[config.mk]
export PLATFORM = ihp-sg13g2
export DESIGN_NAME = keypad_entry_unit_flat
export DESIGN_NICKNAME = d
export VERILOG_FILES = /design/src/rtl/keypad_entry_unit_if.sv /design/src/rtl/keypad_entry_unit.sv /design/src/flat_wrapper.sv
export SDC_FILE = /design/constraint.sdc
export NUM_CORES = 1
export LEC_CHECK = 0
export ABC_AREA = 1
export BUFFER_PORTS_ARGS = -buffer_cell sg13g2_buf_4
export CORE_MARGIN = 24
export CORE_UTILIZATION = 60
export CTS_BUF_LIST = sg13g2_buf_2 sg13g2_buf_4 sg13g2_buf_8
export CTS_CLUSTER_DIAMETER = 200
export DETAILED_ROUTE_END_ITERATION = 7
export PLACE_DENSITY = 0.81
export SLEW_MARGIN = 20
export SYNTH_ARGS = -nofsm -noshare
export SYNTH_HDL_FRONTEND = slang
export SYNTH_SLANG_ARGS = --single-unit
[constraint.sdc]
create_clock -name clk -period 3.54 [get_ports clk]
set_input_delay 0.354 -clock clk [delete_from_list [all_inputs] [get_ports clk]]
set_output_delay 0.354 -clock clk [all_outputs]
set_load 0.01 [all_outputs]
[src/rtl/keypad_entry_unit_if.sv]
// Memory-side request/response bundle between data memory and the keypad entry unit.
// Data memory drives the request; the entry unit returns the converted value.
interface keypad_entry_unit_if #(
  parameter int unsigned DATA_WIDTH = 32
);
  logic                  read_enable;
  logic                  read_complete;
  logic [DATA_WIDTH-1:0] read_data;

  modport master (
    output read_enable,
    input  read_complete,
    input  read_data
  );

  modport slave (
    input  read_enable,
    output read_complete,
    output read_data
  );
endinterface

[src/rtl/keypad_entry_unit.sv]
// Debounced 4x4 keypad decimal entry with BCD-to-binary conversion, pause toggle
// and a multiplexed, leading-blanked display scanner.
module keypad_entry_unit #(
  parameter int unsigned DATA_WIDTH      = 32,
  parameter int unsigned MAX_DIGITS      = 8,
  parameter int unsigned DEBOUNCE_CYCLES = 200000,
  parameter int unsigned SCAN_DIV        = 100000
) (
  input  logic                  clk,
  input  logic                  rst_n,
  input  logic [7:0]            key_coord,
  keypad_entry_unit_if.slave    mem,
  output logic                  cpu_pause,
  output logic                  cpu_resume,
  output logic                  entry_active,
  output logic [MAX_DIGITS-1:0] seg_enable,
  output logic [3:0]            seg_digit
);

  localparam int unsigned DB_W  = $clog2(DEBOUNCE_CYCLES + 1);
  localparam int unsigned CNT_W = $clog2(MAX_DIGITS + 1);
  localparam int unsigned IDX_W = (MAX_DIGITS > 1) ? $clog2(MAX_DIGITS) : 1;
  localparam int unsigned DIV_W = (SCAN_DIV > 1) ? $clog2(SCAN_DIV) : 1;
  localparam int unsigned BCD_W = 4 * MAX_DIGITS;

  typedef enum logic [1:0] {
    S_IDLE,
    S_ENTRY,
    S_CONVERT,
    S_DONE
  } state_e;

  typedef enum logic [2:0] {
    K_NONE,
    K_DIGIT,
    K_BACK,
    K_ENTER,
    K_PAUSE
  } key_kind_e;

  // ---------------- key decode ----------------
  key_kind_e  key_kind;
  logic [3:0] key_value;

  always_comb begin
    key_kind  = K_NONE;
    key_value = '0;
    case (key_coord)
      8'h7D: begin key_kind = K_DIGIT; key_value = 4'd0; end
      8'hEE: begin key_kind = K_DIGIT; key_value = 4'd1; end
      8'hED: begin key_kind = K_DIGIT; key_value = 4'd2; end
      8'hEB: begin key_kind = K_DIGIT; key_value = 4'd3; end
      8'hDE: begin key_kind = K_DIGIT; key_value = 4'd4; end
      8'hDD: begin key_kind = K_DIGIT; key_value = 4'd5; end
      8'hDB: begin key_kind = K_DIGIT; key_value = 4'd6; end
      8'hBE: begin key_kind = K_DIGIT; key_value = 4'd7; end
      8'hBD: begin key_kind = K_DIGIT; key_value = 4'd8; end
      8'hBB: begin key_kind = K_DIGIT; key_value = 4'd9; end
      8'h7E: key_kind = K_BACK;
      8'h7B: key_kind = K_ENTER;
      8'hE7: key_kind = K_PAUSE;
      default: ;
    endcase
  end

  // ---------------- debounce ----------------
  logic [7:0]      last_key;
  logic [DB_W-1:0] stable_cnt;
  logic [DB_W-1:0] stable_next;
  logic            armed;
  logic            press;

  // stable_next counts the current cycle too; it saturates so long holds never wrap.
  always_comb begin
    if (key_coord != last_key)
      stable_next = DB_W'(1);
    else if (stable_cnt == DB_W'(DEBOUNCE_CYCLES))
      stable_next = stable_cnt;
    else
      stable_next = stable_cnt + 1'b1;
  end

  assign press = armed && (key_coord != 8'hFF) && (stable_next == DB_W'(DEBOUNCE_CYCLES));

  always_ff @(posedge clk) begin
    if (!rst_n) begin
      last_key   <= 8'hFF;
      stable_cnt <= '0;
      armed      <= 1'b1;
    end else begin
      last_key   <= key_coord;
      stable_cnt <= stable_next;
      if (press)
        armed <= 1'b0;
      else if ((key_coord == 8'hFF) && (stable_next == DB_W'(DEBOUNCE_CYCLES)))
        armed <= 1'b1;
    end
  end

  // ---------------- entry / conversion FSM ----------------
  state_e                state_q, state_d;
  logic [BCD_W-1:0]      bcd_q, bcd_d;
  logic [CNT_W-1:0]      count_q, count_d;
  logic [DATA_WIDTH-1:0] acc_q, acc_d;
  logic [IDX_W-1:0]      idx_q, idx_d;
  logic [DATA_WIDTH-1:0] rdata_q, rdata_d;
  logic                  rcomp_q, rcomp_d;
  logic                  paused_q, paused_d;
  logic                  pause_d, resume_d;
  logic [3:0]            digit_at [MAX_DIGITS];

  for (genvar g = 0; g < MAX_DIGITS; g++) begin : g_digit_view
    assign digit_at[g] = bcd_q[4*g +: 4];
  end

  always_comb begin
    state_d  = state_q;
    bcd_d    = bcd_q;
    count_d  = count_q;
    acc_d    = acc_q;
    idx_d    = idx_q;
    rdata_d  = rdata_q;
    rcomp_d  = 1'b0;
    paused_d = paused_q;
    pause_d  = 1'b0;
    resume_d = 1'b0;

    if (press && (key_kind == K_PAUSE)) begin
      paused_d = !paused_q;
      pause_d  = !paused_q;
      resume_d = paused_q;
    end

    case (state_q)
      S_IDLE: begin
        if (mem.read_enable) begin
          state_d = S_ENTRY;
          bcd_d   = '0;
          count_d = '0;
        end
      end
      S_ENTRY: begin
        if (!mem.read_enable) begin
          state_d = S_IDLE;
        end else if (press) begin
          case (key_kind)
            K_DIGIT: begin
              if (count_q < CNT_W'(MAX_DIGITS)) begin
                bcd_d   = (bcd_q << 4) | BCD_W'(key_value);
                count_d = count_q + 1'b1;
              end
            end
            K_BACK: begin
              if (count_q != '0) begin
                bcd_d   = bcd_q >> 4;
                count_d = count_q - 1'b1;
              end
            end
            K_ENTER: begin
              state_d = S_CONVERT;
              acc_d   = '0;
              idx_d   = IDX_W'(MAX_DIGITS - 1);
            end
            default: ;
          endcase
        end
      end
      S_CONVERT: begin
        // acc*10 as (acc<<3)+(acc<<1): wraps modulo 2^DATA_WIDTH naturally.
        acc_d = (acc_q << 3) + (acc_q << 1) + DATA_WIDTH'(digit_at[idx_q]);
        if (idx_q == '0) begin
          rdata_d = acc_d;
          rcomp_d = 1'b1;
          state_d = S_DONE;
        end else begin
          idx_d = idx_q - 1'b1;
        end
      end
      S_DONE: begin
        if (!mem.read_enable)
          state_d = S_IDLE;
      end
      default: state_d = S_IDLE;
    endcase
  end

  // ---------------- display scanner ----------------
  logic [DIV_W-1:0]      scan_div;
  logic [IDX_W-1:0]      scan_pos;
  logic [MAX_DIGITS-1:0] seg_en_d;
  logic [3:0]            seg_dig_d;

  always_comb begin
    seg_en_d  = '1;
    seg_dig_d = '0;
    if ((CNT_W'(scan_pos) < count_q) || (scan_pos == '0)) begin
      seg_en_d  = ~(MAX_DIGITS'(1) << scan_pos);
      seg_dig_d = digit_at[scan_pos];
    end
  end

  always_ff @(posedge clk) begin
    if (!rst_n) begin
      state_q    <= S_IDLE;
      bcd_q      <= '0;
      count_q    <= '0;
      acc_q      <= '0;
      idx_q      <= '0;
      rdata_q    <= '0;
      rcomp_q    <= 1'b0;
      paused_q   <= 1'b0;
      cpu_pause  <= 1'b0;
      cpu_resume <= 1'b0;
      scan_div   <= '0;
      scan_pos   <= '0;
      seg_enable <= '1;
      seg_digit  <= '0;
    end else begin
      state_q    <= state_d;
      bcd_q      <= bcd_d;
      count_q    <= count_d;
      acc_q      <= acc_d;
      idx_q      <= idx_d;
      rdata_q    <= rdata_d;
      rcomp_q    <= rcomp_d;
      paused_q   <= paused_d;
      cpu_pause  <= pause_d;
      cpu_resume <= resume_d;
      seg_enable <= seg_en_d;
      seg_digit  <= seg_dig_d;
      if (scan_div == DIV_W'(SCAN_DIV - 1)) begin
        scan_div <= '0;
        scan_pos <= (scan_pos == IDX_W'(MAX_DIGITS - 1)) ? '0 : scan_pos + 1'b1;
      end else begin
        scan_div <= scan_div + 1'b1;
      end
    end
  end

  assign mem.read_data     = rdata_q;
  assign mem.read_complete = rcomp_q;
  assign entry_active      = (state_q == S_ENTRY) || (state_q == S_CONVERT);

endmodule

[src/flat_wrapper.sv]
// flat-port wrapper written by rule: the top's interface ports become plain ports
module keypad_entry_unit_flat 
#(
  parameter int unsigned DATA_WIDTH      = 32,
  parameter int unsigned MAX_DIGITS      = 8,
  parameter int unsigned DEBOUNCE_CYCLES = 200000,
  parameter int unsigned SCAN_DIV        = 100000
)
  (clk, rst_n, key_coord, cpu_pause, cpu_resume, entry_active, seg_enable, seg_digit, mem_read_enable, mem_read_complete, mem_read_data);
  keypad_entry_unit_if #(.DATA_WIDTH(DATA_WIDTH)) mem_i ();
  input  logic clk;
  input  logic rst_n;
  input  logic [7:0] key_coord;
  output logic cpu_pause;
  output logic cpu_resume;
  output logic entry_active;
  output logic [MAX_DIGITS-1:0] seg_enable;
  output logic [3:0] seg_digit;
  input wire logic [$bits(mem_i.read_enable)-1:0] mem_read_enable;
  output wire logic [$bits(mem_i.read_complete)-1:0] mem_read_complete;
  output wire logic [$bits(mem_i.read_data)-1:0] mem_read_data;
  assign mem_i.read_enable = mem_read_enable;
  assign mem_read_complete = mem_i.read_complete;
  assign mem_read_data = mem_i.read_data;
  keypad_entry_unit #(.DATA_WIDTH(DATA_WIDTH), .MAX_DIGITS(MAX_DIGITS), .DEBOUNCE_CYCLES(DEBOUNCE_CYCLES), .SCAN_DIV(SCAN_DIV)) u_core (.clk(clk), .rst_n(rst_n), .key_coord(key_coord), .mem(mem_i), .cpu_pause(cpu_pause), .cpu_resume(cpu_resume), .entry_active(entry_active), .seg_enable(seg_enable), .seg_digit(seg_digit));
endmodule
## Yosys cells after proc, flatten, opt, wreduce, memory -nomap -nowiden

Index checks and enable logic that the tools add are counted.

| storage, ports and cells | value |
|---|---|
| register bits after elaboration | 167 |
| word-level logic and storage cells | 142 |

| cells by class | value |
|---|---|
| add/subtract/negate cells | 8 |
| magnitude comparators | 4 |
| eq/ne operators | 39 |
| shift operators | 1 |
| mux-type cells | 44 |
| bitwise operators | 5 |
| reductions and logical operators | 24 |

Operators with widths:

| cell | number |
|---|---|
| $mux W32 | 5 |
| $pmux W32 S2 | 2 |
| $mux W31 | 3 |
| $eq A8 B8 Y1 const B | 11 |
| $pmux W31 S2 | 1 |
| $eq A18 B18 Y1 const B | 2 |
| $mux W18 | 2 |
| $mux W4 | 9 |
| $pmux W4 S9 | 1 |
| $add A32 B32 Y32 | 1 |
| $add A32 B4 Y32 | 1 |
| $or A32 B4 Y32 | 1 |
| $bmux W4 S3 | 2 |
| $eq A8 B7 Y1 const B | 3 |
| $add A18 B1 Y18 const B | 1 |
| $add A17 B1 Y17 const B | 1 |
| $eq A17 B17 Y1 const B | 1 |
| $pmux W4 S2 | 2 |
| $mux W3 | 5 |
| $mux W2 | 6 |
| $pmux W3 S4 | 1 |
| $ne A2 B2 Y1 const B | 5 |
| $reduce_and A5 Y1 | 2 |
| $reduce_or A10 Y1 | 1 |
| 35 further kinds | 56 |

## Depth between registers and ports, before layout

| depth | value |
|---|---|
| word-level depth | 8 |
| gate-level depth with buffers | 39 |

## Worst setup path before layout

OpenSTA, ideal clock, no wires.

| timing | value |
|---|---|
| kind | reg2reg |
| from | reg u_core.stable_cnt[1] |
| to | reg u_core.idx_q[1] |
| arrival time | 2.361 ns |
| data required time | 3.402 ns |
| path slack | 1.040 ns |
| stages on the path, launching flop included | 39 |
| cell sequence | dfrbpq_1 nand2_2 nor2_2 nand2_2 nor2_2 inv_2 nor2_2 inv_2 nor2_2 inv_2 nor2_2 inv_1 nor2_2 inv_2 nor2_2 inv_2 nor2_2 inv_2 [3 not listed] inv_2 nor2_2 inv_2 nor2_2 nor2_1 nor3_2 nand4_1 nor2_2 nand2_2 nand2_2 nand3b_1 nand2_2 inv_4 nor2_2 inv_2 a21oi_2 inv_1 a221oi_1 |

| between the ends | value |
|---|---|
| word-level cells in the longest chain between the ends | 7 |
| elaborated cells between the ends (all ways) | 8 |

Ends and longest elaborated chain:

| item | line | source |
|---|---|---|
| start: declaration | keypad_entry_unit.sv:68 | `logic [DB_W-1:0] stable_cnt;` |
| start signal: assignment | keypad_entry_unit.sv:92 | `stable_cnt <= stable_next;` |
| $add A18 B1 Y18 or $eq A18 B18 Y1 (tied branches) | keypad_entry_unit.sv:80, keypad_entry_unit.sv:77 |  |
| $mux W18 (*) | keypad_entry_unit.sv:77 | `else if (stable_cnt == DB_W'(DEBOUNCE_CYCLES))` |
| $mux W18 (*) | keypad_entry_unit.sv:75 | `if (key_coord != last_key)` |
| $eq A18 B18 Y1 (*) | keypad_entry_unit.sv:83 | `assign press = armed && (key_coord != 8'hFF) && (stable_next == DB_W'(DEBOUNCE_CYCLES));` |
| $logic_and A1 B1 Y1 (*) | keypad_entry_unit.sv:83 |  |
| $ne A2 B1 Y1 (no line) (*) | -- |  |
| $reduce_and A5 Y1 (no line) (*) | -- |  |
| end signal: assignment | keypad_entry_unit.sv:223 | `idx_q <= idx_d;` |
| end: declaration | keypad_entry_unit.sv:105 | `logic [IDX_W-1:0] idx_q, idx_d;` |

Every way passes the cells marked *; elsewhere a longest branch is shown, timed or not.
A chain may end at the register's enable or synchronous reset.

## Worst setup path in the final report

| timing | value |
|---|---|
| from | reg u_core.idx_q[0] |
| to | reg u_core.rdata_q[27], in the netlist u_core.mem.read_data[27] |

| between the ends | value |
|---|---|
| word-level cells in the longest chain between the ends | 5 |
| elaborated cells between the ends (all ways) | 7 |

Ends and longest elaborated chain:

| item | line | source |
|---|---|---|
| $not A3 Y4 (not written as such) | keypad_entry_unit.sv:170 | `acc_d = (acc_q << 3) + (acc_q << 1) + DATA_WIDTH'(digit_at[idx_q]);` |
| $bmux W4 S3 | keypad_entry_unit.sv:170 |  |
| $mux W4 (not written as such) (2 in series) | keypad_entry_unit.sv:170 |  |
| $add A32 B4 Y32 | keypad_entry_unit.sv:170 |  |
| end signal: assignment | keypad_entry_unit.sv:224 | `rdata_q <= rdata_d;` |
| end: declaration | keypad_entry_unit.sv:106 | `logic [DATA_WIDTH-1:0] rdata_q, rdata_d;` |

Several ways; a longest one is shown, not always the timed one. The select of a mux whose other input is x is not followed.

==> results.md <==
- Status: complete, but fails checks
- Failing checks: fanout limit
- Tapcell count: 0
- Diodes inserted: 0
- Unrepaired setup endpoints after global routing: no
- Floorplan row count: 45
- Data arrival time of the worst path: 3.32 ns
- Metal3 wire len: 14200 um
- Metal4 WL: 1610 um
- P&R area growth vs syn: 17.0%
- Die area: 49700 sq um
- Nets: 1628
- Total Routed Length: 34000 um
- Slowest CP cell: dfrbpq_1
- Metal2 wire length: 18100 um
- Yosys warnings: 1
- Combinational family with the most area after synthesis: simple AND/OR/NAND/NOR gates
- Commonest non-fill, non-tap cell in the layout: nand2_1
- Fill cell count: 1494
- Post-synthesis simple-gate area fraction: 0.243
- Final instance area: 21500 sq um
- Final period utilization: 0.890
- Core area: 29700 sq um
- DRT Pass-1 Iters: 5
- Final Wtd Congestion: 0.499
- Setup violators final: 0
- CTS Sinks: 167
- Total grt overflow: 0
- Die H: 223 um
- Slew @ Worst Pin: 0.339 ns
- Count of pins over their slew limit: 0
- Post-synthesis compound-gate area fraction: 0.160
- Max-fanout violation count: 1
- Final setup TNS: 0 ns
- Max capacitance violation total: 0
- Worst EP required: 3.71 ns
- Final Hold Viols: 0
- Setup CP Type: flip-flop to flip-flop
- Global-route wire length before repair: 55100 um
- Synth cell types: 32
- Latest clock arrival within the worst-skew pair: 0.30 ns
- Placed insts: 1566
- CTS resizes: 0
- CTS tree: done
- Hold-fix buffers, CTS: 0
- Placed instance area: 20300 sq um
- CTS Root Cell: buf_8
- Vias in the first global route: 9000
- Max Clock Skew: 0.00759 ns
- Most used cell, CP: nand2_1
- Post-Syn Area per Cell: 13.6 sq um
- Starting density of the core: 0.617
- Vias post-DR: 9107
- Reg clk slew, reported paths: 0.03 ns
- Fmax: 317 MHz
- Final HPWL DP: 26500 um
- Detailed-route DRC error count: 0
- Post-CTS Setup Inserts: 0
- Pwr dens: 209 nW/um^2
- Register area: 8180 sq um
- Vias per std cell: 5.61
- GRT Util Overall: 0.0928
- Share of cells above drive strength 1: 0.0974
- CP max FO: 8
- PortBufs: 58
- Worst Hold Class: primary input to flip-flop
- CP startpoint kind: flip-flop
- Mux cell area share after synthesis: 0
- Initial antenna violation count: 0
- Tmin final: 3.15 ns
- Max rail drop VDD: 4.23 mV
- Worst setup EP type: flip-flop
- Synthesized area: 18300 sq um
- CP max stage delay: 0.26 ns
- Antenna-violating nets left: 0
- Non-filler instance count after layout: 1622
- Top_reg_cell synth: dfrbpq_1
- Flops & latches, synth: 167
- Clock Tree Buf Depth: 3
- Initial DRC Count: 496
- Xor/xnor share of the synthesized area: 0.0657
- Largest net degree at the start of global routing: 17
- Worst slew margin: 0.865
- Total CTS buffers: 49
- Leak: 611 nW
- Die W: 223 um
- Gate Count Post-Synth: 1351
- Most frequent cells in the layout: nand2_1 (237), a21oi_1 (170), dfrbpq_1 (167), tiehi (167), inv_1 (155)
- Drt wl/cell: 21.0 um
- IO Count: 59
- Seq/Total Area, Yosys: 0.446
- Footprint of the multi-input gates: 8590 sq um
- H-tree levels: 5
-- metal layers --
metal   GRT usage  up-vias  part of all wire
Metal5          0        -            0.0014
Metal4    0.00367        8             0.047
Metal3      0.141      269              0.42
Metal2      0.238     3966              0.53
Metal1          -     4864                 -
-- critical path: cells and delay by family, from the launching register on --
kind | cells | cell delay, ns
buffers and inverters | 2 | 0.30
flip-flops | 1 | 0.26
AND/OR/NAND/NOR | 26 | 1.82
AO/OA/AOI/OAI | 5 | 0.62
-- synthesized netlist by cell type (16+ instances only) --
master / instances / area (sq um)
dfrbpq_1: 167 / 8180
a21oi_1: 170 / 1540
nand2_1: 237 / 1720
nand2b_1: 17 / 154
xor2_1: 47 / 682
a221oi_1: 16 / 232
xnor2_1: 36 / 523
inv_1: 148 / 806
o21ai_1: 101 / 916
buf_1: 68 / 494
nor3_1: 49 / 445
nand2_2: 17 / 185
nor2_1: 122 / 885
nand3_1: 41 / 372
nor2b_1: 19 / 172
-- registers in the layout, summed over array words and instances, names as in the netlist, 2 cells and up --
signal	flops
u_core.mem.read_data	32
u_core.state_q	2
u_core.seg_digit	4
u_core.stable_cnt	18
u_core.scan_div	17
u_core.count_q	4
u_core.idx_q	3
u_core.last_key	8
u_core.bcd_q	32
u_core.scan_pos	3
u_core.seg_enable	8
u_core.acc_q	31
-- area by class of cell --
cell class,count,area share
Clock buffer,49,0.0539
Clock inverter,7,0.00178
Inverter,162,0.0426
Multi-Input combinational cell,940,0.400
Sequential cell,167,0.381
Tie cell,167,0.0565
Timing Repair Buffer,130,0.0638
-- stage by stage --
step	util	power, W	hold slack [ns]	setup slack, ns
2_1_floorplan	-	0.00284	0.246	1.04
3_3_place_gp	0.682	0.00292	0.256	0.552
3_5_place_dp	0.682	0.00293	0.263	0.497
4_1_cts	0.722	0.00451	0.207	0.457
5_1_grt	0.722	0.00464	0.204	0.0379
6_report	0.722	0.00449	0.225	0.390
-- final timing paths --
path,start,slack [ns],endpoint,cells past startpoint
setup / recovery,u_core.idx_q[0],0.39,u_core.mem.read_data[27],33
hold / removal,rst_n,0.23,u_core.last_key[2],2
setup reg to reg,u_core.idx_q[0],0.39,u_core.mem.read_data[27],33
hold reg to reg,u_core.scan_div[0],0.27,u_core.scan_div[0],1
-- kinds of logic (layout without fill, tap and decap cells) --
| logic type | count (synthesis) | in the layout |
|---|---|---|
| AND/OR/NAND/NOR | 550 | 550 |
| AO/OA/AOI/OAI | 307 | 307 |
| buffers and inverters | 243 | 348 |
| flip-flops | 167 | 167 |
| XOR/XNOR | 83 | 83 |
| other | 1 | 167 |
-- power by group --
group	switching, W	total, W	internal (W)
Sequential	0.0000448	0.00266	0.00262
Clock	0.000559	0.00158	0.00102
Combinational	0.000172	0.000254	0.0000821
Power figures use the tool's default switching activity.
